**src/rtl/robot_controller.sv**
```systemverilog
// Wall-following robot controller: left-hand rule, trash removal, halt on target.
// Ports: clock/reset, sensors head/left/under/barrier, actions front/turn/remove.
module robot_controller #(
  parameter int REMOVE_CYCLES = 3,
  parameter int RTURN_CYCLES  = 3
) (
  input  logic clock,
  input  logic reset,
  input  logic head,
  input  logic left,
  input  logic under,
  input  logic barrier,
  output logic front,
  output logic turn,
  output logic remove
);

  typedef enum logic [2:0] {
    INIT,
    DECIDE,
    FWD,
    TURN_L,
    TURN_R,
    REMOVE,
    HALT
  } state_t;

  localparam logic [1:0] RT_LAST = 2'(RTURN_CYCLES - 1);
  localparam logic [1:0] RM_LAST = 2'(REMOVE_CYCLES - 1);

  state_t     state;
  state_t     state_nx;
  logic       follow;
  logic       follow_nx;
  logic       jtl;
  logic       jtl_nx;
  logic [1:0] cnt;
  logic [1:0] cnt_nx;

  always_ff @(posedge clock or posedge reset) begin
    if (reset) begin
      state  <= INIT;
      follow <= 1'b0;
      jtl    <= 1'b0;
      cnt    <= 2'd0;
    end else begin
      state  <= state_nx;
      follow <= follow_nx;
      jtl    <= jtl_nx;
      cnt    <= cnt_nx;
    end
  end

  always_comb begin
    state_nx  = state;
    follow_nx = follow;
    jtl_nx    = jtl;
    cnt_nx    = cnt;
    unique case (state)
      INIT: state_nx = DECIDE;
      DECIDE: begin
        cnt_nx = 2'd0;
        if (under) begin
          state_nx = HALT;
        end else if (barrier) begin
          state_nx = REMOVE;
        end else if (!follow && !left) begin
          // No wall yet: run straight until one shows up.
          if (!head) begin
            state_nx = FWD;
          end else begin
            state_nx  = TURN_R;
            follow_nx = 1'b1;
          end
        end else begin
          // Wall acquired (possibly this very cycle via left).
          follow_nx = 1'b1;
          if (!left && !jtl) begin
            state_nx = TURN_L;
            jtl_nx   = 1'b1;
          end else if (!head) begin
            state_nx = FWD;
            jtl_nx   = 1'b0;
          end else begin
            state_nx = TURN_R;
            jtl_nx   = 1'b0;
          end
        end
      end
      FWD:    state_nx = DECIDE;
      TURN_L: state_nx = DECIDE;
      TURN_R: begin
        if (cnt == RT_LAST) begin
          state_nx = DECIDE;
          cnt_nx   = 2'd0;
        end else begin
          cnt_nx = cnt + 2'd1;
        end
      end
      REMOVE: begin
        if (cnt == RM_LAST) begin
          state_nx = DECIDE;
          cnt_nx   = 2'd0;
        end else begin
          cnt_nx = cnt + 2'd1;
        end
      end
      HALT:    state_nx = HALT;
      default: state_nx = INIT;
    endcase
  end

  // Moore decode: async reset clears the actions without a clock edge.
  assign front  = (state == FWD);
  assign turn   = (state == TURN_L) || (state == TURN_R);
  assign remove = (state == REMOVE);

endmodule

```
**config.mk**
```make
export PLATFORM = ihp-sg13g2
export DESIGN_NAME = robot_controller
export DESIGN_NICKNAME = d
export VERILOG_FILES = /design/src/rtl/robot_controller.sv
export SDC_FILE = /design/constraint.sdc
export NUM_CORES = 1
export LEC_CHECK = 0
export BUFFER_PORTS_ARGS = -buffer_cell sg13g2_buf_2
export CAP_MARGIN = 40
export CORE_AREA = 24 24 87 90
export DETAILED_ROUTE_END_ITERATION = 12
export DIE_AREA = 0 0 111 114
export MAX_ROUTING_LAYER = Metal4
export SLEW_MARGIN = 20
export SYNTH_ARGS = -nofsm -noshare
export SYNTH_HDL_FRONTEND = slang
export SYNTH_SLANG_ARGS = --single-unit
```
**constraint.sdc**
```tcl
create_clock -name clock -period 1.57 [get_ports clock]
set_clock_uncertainty 0.1 [all_clocks]
set_input_delay 0.314 -clock clock [delete_from_list [all_inputs] [get_ports clock]]
set_output_delay 0.314 -clock clock [all_outputs]
set_load 0.02 [all_outputs]
```
# Word level (Yosys, flattened, before mapping)
# Index checks and enable logic that the tools add are counted.
# totals
mem_count	0
reg_bits	7
out_inout_bits	3
latchBits	0
wordCells	41
inputBits	6
rom_bits	0
mem_bits_rw	0
# op_classes
bitwise_logic	3
div_mod_pow	0
multipliers	0
mux	12
n_lt_le_gt_ge	0
addsub	1
shift	0
n_eq_ne	9
reduce_logical	12
# op_table
cell	count
2-to-1 mux 3 bit	6
one-hot mux 3 bit (4 select lines)	1
== test 3 bit (second input constant)	3
AND reduction 4 bit	2
== test 3 x 2 -> 1 bit (second input constant)	2
one-hot mux 2 bit (2 select lines)	1
== test 3 x 1 -> 1 bit (second input constant)	1
zero test 1 bit	3
zero test 3 bit	1
2-to-1 mux 1 bit	3
NOT 1 bit	3
OR reduction 3 bit	1
adder 2 x 1 -> 2 bit (second input constant)	1
== test 2 bit (second input constant)	1
logical AND 1 bit	2
2-to-1 mux 2 bit	1
inequality test 2 x 1 -> 1 bit (second input constant)	1
inequality test 2 bit (second input constant)	1
nonzero test 2 bit	1
OR reduction 2 bit	1
logical OR 1 bit	1

# Logic depth before layout (Yosys ltp)
# Gate-level depths: netlist (run 1).
# depth
word_depth	7
mapped_depth	5
ltp_nobuf	4

# Worst setup path after synthesis (run 1)
# Ideal clock, no wire load.
# synth_timing
kind	register to output
start	register state[1]
end	output turn
required_time_ns	1.156
path_stages_with_launch	3
arrival_time_ns	0.537
setup_slack_ns	0.619
n_path_buf	0
cell_sequence	dfrbpq_1 nand2_1 o21ai_1
# synth_between
elab_chain_len	2
elab_cells_between_ends	3
classes_between	eq/ne: 2; reduce/logical: 1
# synth_rtl
item	line_no	rtl
start, declared	31	state_t state;
start signal, assigned	47	state <= state_nx;
== test 3 x 2 -> 1 bit / == test 3 bit (equally long branches)	115	assign turn = (state == TURN_L) || (state == TURN_R);
logical OR 1 bit *	115	
end, declared	14	output logic turn,
# Every way passes the cells marked *; elsewhere a longest branch is shown, timed or not.

# Final worst setup path (run 1)
# layout_timing
start	register state[2]
end	output turn
# Same word-level chain as after synthesis.

==> results of run 1 <==
-- kinds of logic (layout without fill, tap and decap cells) --
| group | Yosys count | after routing | share of synthesized area |
|---|---|---|---|
| compound gates | 14 | 14 | 0.1694 |
| buf+inv | 8 | 20 | 0.1337 |
| mux | 1 | 1 | 0.02387 |
| simple gates | 18 | 18 | 0.2220 |
| flops | 7 | 7 | 0.4511 |
-- how the worst max path moves through the flow --
| stage | endpoint | slack [ps] | depth (start not counted) |
|---|---|---|---|
| after global placement | state[1] | 540 | 5 |
| after floorplan | turn | 620 | 2 |
| after detailed placement | jtl | 520 | 5 |
| final | turn | 360 | 4 |
| after CTS | turn | 350 | 4 |
| after global routing | turn | 270 | 4 |
-- tightest hold or removal path, delay by kind of cell, from the launching register on --
kind	cells	cell delay, ps
DFF	1	200
AOI/OAI and AO/OA	1	40
buffers and inverters	1	40
-- per-stage QoR --
stage | util | total power, uW | instance area [um2] | hold WS, ps | worst slack [ps]
after floorplan | - | 599.0 | 760.2 | 170.1 | 618.9
after global routing | 0.2176 | 746.9 | 827.4 | 232.8 | 274.1
after detailed placement | 0.2090 | 618.3 | 794.7 | 203.8 | 523.0
final | 0.2176 | 693.4 | 827.4 | 212.8 | 355.2
after CTS | 0.2176 | 698.9 | 827.4 | 208.3 | 352.0
after global placement | 0.2090 | 612.6 | 794.7 | 184.1 | 535.5
-- power by group --
part | switching (uW) | internal, uW
registers | 52.5 | 329
logic | 126 | 106
clock network | 40.5 | 39.6
total | 218 | 475
-- final cells by class --
class,instances,area share
Timing Repair Buffer,9,0.09649
Sequential cell,7,0.4145
Multi-Input combinational cell,33,0.3816
Inverter,7,0.06798
Clock inverter,1,0.006579
Clock buffer,3,0.03289
-- registers in the layout, summed over array words and instances, names as in the netlist --
name    cells
jtl         1
cnt         2
follow      1
state       3
-- cell usage in the layout (no fill, tap or decap) --
| cell type | netlist | final |
|---|---|---|
| nand2b_1 | 1 | 1 |
| buf_1 | 0 | 1 |
| buf_2 | 0 | 11 |
| nor2_1 | 2 | 2 |
| nor2b_1 | 1 | 1 |
| o21ai_1 | 10 | 10 |
| inv_1 | 5 | 6 |
| nor3_1 | 2 | 2 |
| nand3_1 | 3 | 3 |
| nand2_1 | 4 | 4 |
| or4_1 | 1 | 1 |
| dfrbpq_1 | 7 | 7 |
| mux2_1 | 1 | 1 |
| inv_4 | 1 | 1 |
| inv_8 | 1 | 1 |
| and3_1 | 1 | 1 |
| a22oi_1 | 1 | 1 |
| and2_1 | 1 | 1 |
| a21oi_1 | 3 | 3 |
| nand3b_1 | 2 | 2 |
-- layer usage --
metal,GRT usage,vias up,routed length (um)
Metal5,-,-,0
Metal1,-,192,-
Metal4,0,0,13
Metal3,0.02671,4,515
Metal2,0.03895,152,695
==> summary.txt, run 1 <==
Route
  – Avg Vias per Cell: 5.800
  – Final wirelength: 1.224 mm
  – DRT iter0 DRCs: 34
  – Avg WL per Cell: 20.40 um
  – Via count: 348
  – Pre-antenna DRT Iters: 4
  – Routed Antenna Nets: 0
  – Remaining DRCs: 0

Setup path
  – Kind of critical path: reg2out
  – Launching element type of the critical path: flop
  – CP Data Arrival Time: 800 ps
  – CP peak stage delay: 210 ps
  – Worst Setup SP: state[2]
  – Worst R2R End: jtl
  – Crit path buffers/inverters: 2
  – CP top delay family: buffers and inverters
  – WP data required: 1160 ps
  – RR Startpoint: state[2]
  – Worst setup EP type: output pin
  – Crit-path max FO: 6
  – CP Cell Sequence: buf_1 > nand3b_1 > o21ai_1 > buf_2
  – R2R Setup Slk: 510 ps
  – Critical-path top delay cell: dfrbpq_1
  – Reg2Reg Depth: 5

Layout
  – Filler cell count: 282
  – Multi-input gate area: 315.7 um2
  – # diodes: 0
  – Layout cell share with drive strength beyond 1: 0.2167
  – Fin cells: 60
  – Register Area: 342.9 um2
  – Area Overhead vs Synth: 8.830%
  – Fin nets: 67

Min path
  – Worst hold endpoint: follow
  – Hold Path Origin: follow
  – Hold Path Depth: 2
  – Hold crit path type: reg2reg

Logic synthesis
  – Yosys cell types: 19
  – Post-Syn Nets: 54
  – Synth area leader: dfrbpq_1
  – Synth Cell Area: 760.2 um2
  – Sequential-to-total area share from yosys stat: 0.4511
  – Ys flop type: dfrbpq_1
  – Post-Synthesis Cells: 48
  – Top-count cell post-synth: o21ai_1
  – Synth top area cells: dfrbpq_1 (45%), o21ai_1 (12%), buf_16 (6.0%)
  – #FFs+latches synth: 7
  – Share of the synthesized area in the top cell type: 0.4511
  – Post-Syn Area per Cell: 15.84 um2
  – Synth top cells by count: o21ai_1 (10), dfrbpq_1 (7), inv_1 (5)
  – Synth Warn #: 1

Global routing
  – Vias in the first global route: 359
  – Initial antenna violation count: 0
  – GRT overflow: 0
  – Largest net degree at the start of global routing: 9
  – Total GRT Usage: 0.02240
  – First-pass GRT wire length: 2.073 mm

Flow run
  – MaxCap Viol Count: 0

Power and ir drop
  – P_leak: 0.1868 uW
  – PwrDens: 838.1 nW/um2
  – Peak supply drop: 3721 uV

Clock tree
  – Htree depth: 1
  – Worst skew pair latency: 150 ps
  – Root Buffer: buf_2
  – Setup repair bufs after CTS: 0
  – PostCTS Resize Cnt: 0
  – Hold Buf Count CTS: 0
  – Clk sinks: 7
  – Clock-pin slew on the worst setup and hold paths: 50 ps
  – CTS tree: done
  – Clk buf depth: 2
  – TritonCTS buffer count: 3

STA
  – Setup violators final: 0
  – RSZ-0062 raised after global routing: false
  – Final TNS setup: 0 ps
  – Fin crit period: 1215 ps
  – Fin. Hold Viols: 0
  – Max Clk Rate: 823.2 MHz
  – Max-fanout violation count: 0
  – Period utilization: 0.7738
  – Slew @ Worst Pin: 212.8 ps
  – Slew headroom: 0.9151
  – Max-slew violation count: 0

Die
  – Core Box Area: 3803 um2
  – Die W: 111 um
  – Initial Util: 0.1999
  – Row count: 16
  – Die Area: 12650 um2
  – Die height: 114 um
  – I/O Pins: 9
  – N_taps: 0

Placed design
  – Detail Placement HPWL: 1.027 mm
  – Port Buffers: 8
  – Final GP Congestion: 0.5652
  – Placed insts: 56

Status
  – Status: finished clean
Power figures use the tool's default switching activity.
==> inputs of run 2 (changes only) <==
Clock period 1.57 ns to 1.15 ns, I/O delays scaled along.
==> summary.txt, run 2 (synthesis results as in run 1) <==
Status
  – Status: finished clean (unchanged)

Clock tree
  – Root Buffer: buf_2 (unchanged)
  – Clock-pin slew on the worst setup and hold paths: 50 ps (about the same)
  – Clk sinks: 7 (unchanged)
  – CTS tree: done (unchanged)
  – TritonCTS buffer count: 3 (unchanged)
  – Setup repair bufs after CTS: 0 (unchanged)
  – Htree depth: 1 (unchanged)
  – Hold Buf Count CTS: 0 (unchanged)
  – Worst skew pair latency: 150 ps (about the same)
  – Clk buf depth: 2 (unchanged)

Power and ir drop
  – Reported net switching power: 307.8 uW (was 218.5 uW)
  – Peak supply drop: 2272 uV (was 3721 uV)
  – Clk pwr share: 0.113 (was 0.116)
  – PwrDens: 1155 nW/um2 (was 838.1 nW/um2)
  – P_int: 660.0 uW (was 474.8 uW)
  – Flop pwr share: 0.565 (was 0.551)
  – Net Sw Frac: 0.3180 (was 0.3151)
  – P_leak: 0.1879 uW (was 0.1868 uW)
  – PnR Total Power: 967.9 uW (was 693.4 uW)
  – Gate power share: 0.322 (was 0.333)

Route
  – Routed Antenna Nets: 0 (unchanged)
  – DRT iter0 DRCs: 16 (was 34)
  – Avg Vias per Cell: 5.689 (was 5.800)
  – Via count: 347 (was 348)
  – Remaining DRCs: 0 (unchanged)
  – Final wirelength: 1.274 mm (was 1.224 mm)
  – Avg WL per Cell: 20.89 um (was 20.40 um)
  – Pre-antenna DRT Iters: 2 (was 4)

Layout
  – Commonest non-fill, non-tap cell in the layout: buf_2 (unchanged)
  – Fin nets: 68 (was 67)
  – Register Area: 346.6 um2 (was 342.9 um2)
  – Fin cells: 61 (was 60)
  – Filler cell count: 272 (was 282)
  – Layout cell share with drive strength beyond 1: 0.2459 (was 0.2167)
  – Multi-input gate area: 315.7 um2 (unchanged)
  – Max reg flops: 3 (unchanged)
  – Commonest cells after routing, fill and taps aside: buf_2 (11), o21ai_1 (10), inv_1 (6), dfrbpq_1 (5), nand2_1 (4) (was buf_2 (11), o21ai_1 (10), dfrbpq_1 (7), inv_1 (6), nand2_1 (4))
  – # diodes: 0 (unchanged)
  – Biggest registers after layout: state: 3 flops, cnt: 2 flops (unchanged)
  – Area Overhead vs Synth: 10.26% (was 8.830%)
  – Biggest register: state (unchanged)

Min path
  – Hold Path Depth: 3 (was 2)
  – Hold crit path type: in2reg (was reg2reg)

Global routing
  – Largest net degree at the start of global routing: 9 (unchanged)
  – Total GRT Usage: 0.02332 (was 0.02240)
  – First-pass GRT wire length: 2.102 mm (was 2.073 mm)
  – Vias in the first global route: 353 (was 359)
  – GRT overflow: 0 (unchanged)
  – Initial antenna violation count: 0 (unchanged)

Die
  – N_taps: 0 (unchanged)
  – Row count: 16 (unchanged)
  – Die Area: 12650 um2 (unchanged)
  – Core Box Area: 3803 um2 (unchanged)
  – I/O Pins: 9 (unchanged)
  – Die height: 114 um (unchanged)
  – Initial Util: 0.1999 (unchanged)
  – Die W: 111 um (unchanged)

Setup path
  – Reg2Reg Depth: 5 (unchanged)
  – Worst Setup SP: state[2] (unchanged)
  – R2R Setup Slk: 270 ps (was 510 ps)
  – Crit-path max FO: 7 (was 6)
  – Worst setup EP type: output pin (unchanged)
  – RR Startpoint: state[2] (unchanged)
  – WP data required: 820 ps (was 1160 ps)
  – CP peak stage delay: 280 ps (was 210 ps)
  – Launching element type of the critical path: flop (unchanged)
  – Worst setup path end: turn (unchanged)
  – Kind of critical path: reg2out (unchanged)
  – Critical-path top delay cell: dfrbpq_1 (unchanged)
  – CP Data Arrival Time: 750 ps (was 800 ps)
  – Worst R2R End: state[0] (was jtl)
  – CP Cell Sequence: nand3b_1 > o21ai_1 > buf_2 (was buf_1 > nand3b_1 > o21ai_1 > buf_2)

Placed design
  – Detail Placement HPWL: 1.068 mm (was 1.027 mm)
  – Final GP Congestion: 0.5631 (was 0.5652)
  – Port Buffers: 8 (unchanged)
  – Place WS: 198.6 ps (was 523.0 ps)
  – Placed insts: 57 (was 56)

STA
  – Slew headroom: 0.9233 (was 0.9151)
  – Setup ws final: 68.99 ps (was 355.2 ps)
  – Max-fanout violation count: 0 (unchanged)
  – Period utilization: 0.9400
  – Max Clk Rate: 925.1 MHz
  – RSZ-0062 raised after global routing: false (unchanged)
  – Setup violators final: 0 (unchanged)
  – Fin crit period: 1081 ps
  – Final TNS setup: 0 ps (unchanged)
  – Max-slew violation count: 0 (unchanged)
  – Fin. Hold Viols: 0 (unchanged)
  – Slew @ Worst Pin: 192.3 ps (was 212.8 ps)

Flow run
  – MaxCap Viol Count: 0 (unchanged)
-- run 2: changes by cell type in the layout (fill, tap and decap cells not counted) --
cell | before | now
dfrbpq_1 | 7 | 5
dfrbpq_2 | 0 | 2
buf_1 | 1 | 2
-- run 2: power groups by stage --
stage | clock [uW] | sequential, uW | combinational (uW)
finish | 109 | 547 | 312
global placement | 0 | 536 | 308
global route | 126 | 553 | 352
detailed placement | 0 | 541 | 317
CTS | 112 | 537 | 318
floorplan | 0 | 512 | 305
-- run 2: worst min-delay path by stage --
stage                      start       end  slack (ps)
final                      under  state[1]         180
after global routing       under  state[1]         180
after CTS                  under  state[1]         170
after detailed placement  follow    follow         190
after global placement    follow    follow         190
after floorplan           follow    follow         170
-- run 2: what timing repair did --
item,4_1_cts,5_1_grt
hold endpoints to repair,0,0
gates resized for setup,0,2
endpoints found under the setup margin,0,1
-- run 2: final cells by class --
class                           instances  area share
Clock buffer                            3     0.03247
Timing Repair Buffer                   10      0.1039
Clock inverter                          1    0.006494
Sequential cell                         7      0.4134
Multi-Input combinational cell         33      0.3766
Inverter                                7     0.06710
-- run 2: through the flow --
step                utilization  hold slack [ps]  cell area, um2
finish                   0.2204            178.3           838.3
global route             0.2204            177.5           838.3
CTS                      0.2195            173.2           834.6
detailed placement       0.2109            192.7           802.0
global placement         0.2109            191.5           802.0
floorplan                     -            170.1           760.2
-- run 2: worst max-delay path: cells and delay by family (launching register included) --
family | cells | cell delay, ps
DFF | 1 | 280
buffers and inverters | 1 | 140
AOI/OAI and AO/OA | 1 | 70
and+or+nand+nor | 1 | 120
-- run 2: layer usage --
layer   wire length, um  GRT usage
Metal5                0          -
Metal4               16          0
Metal3              466    0.02273
Metal2              791    0.04744
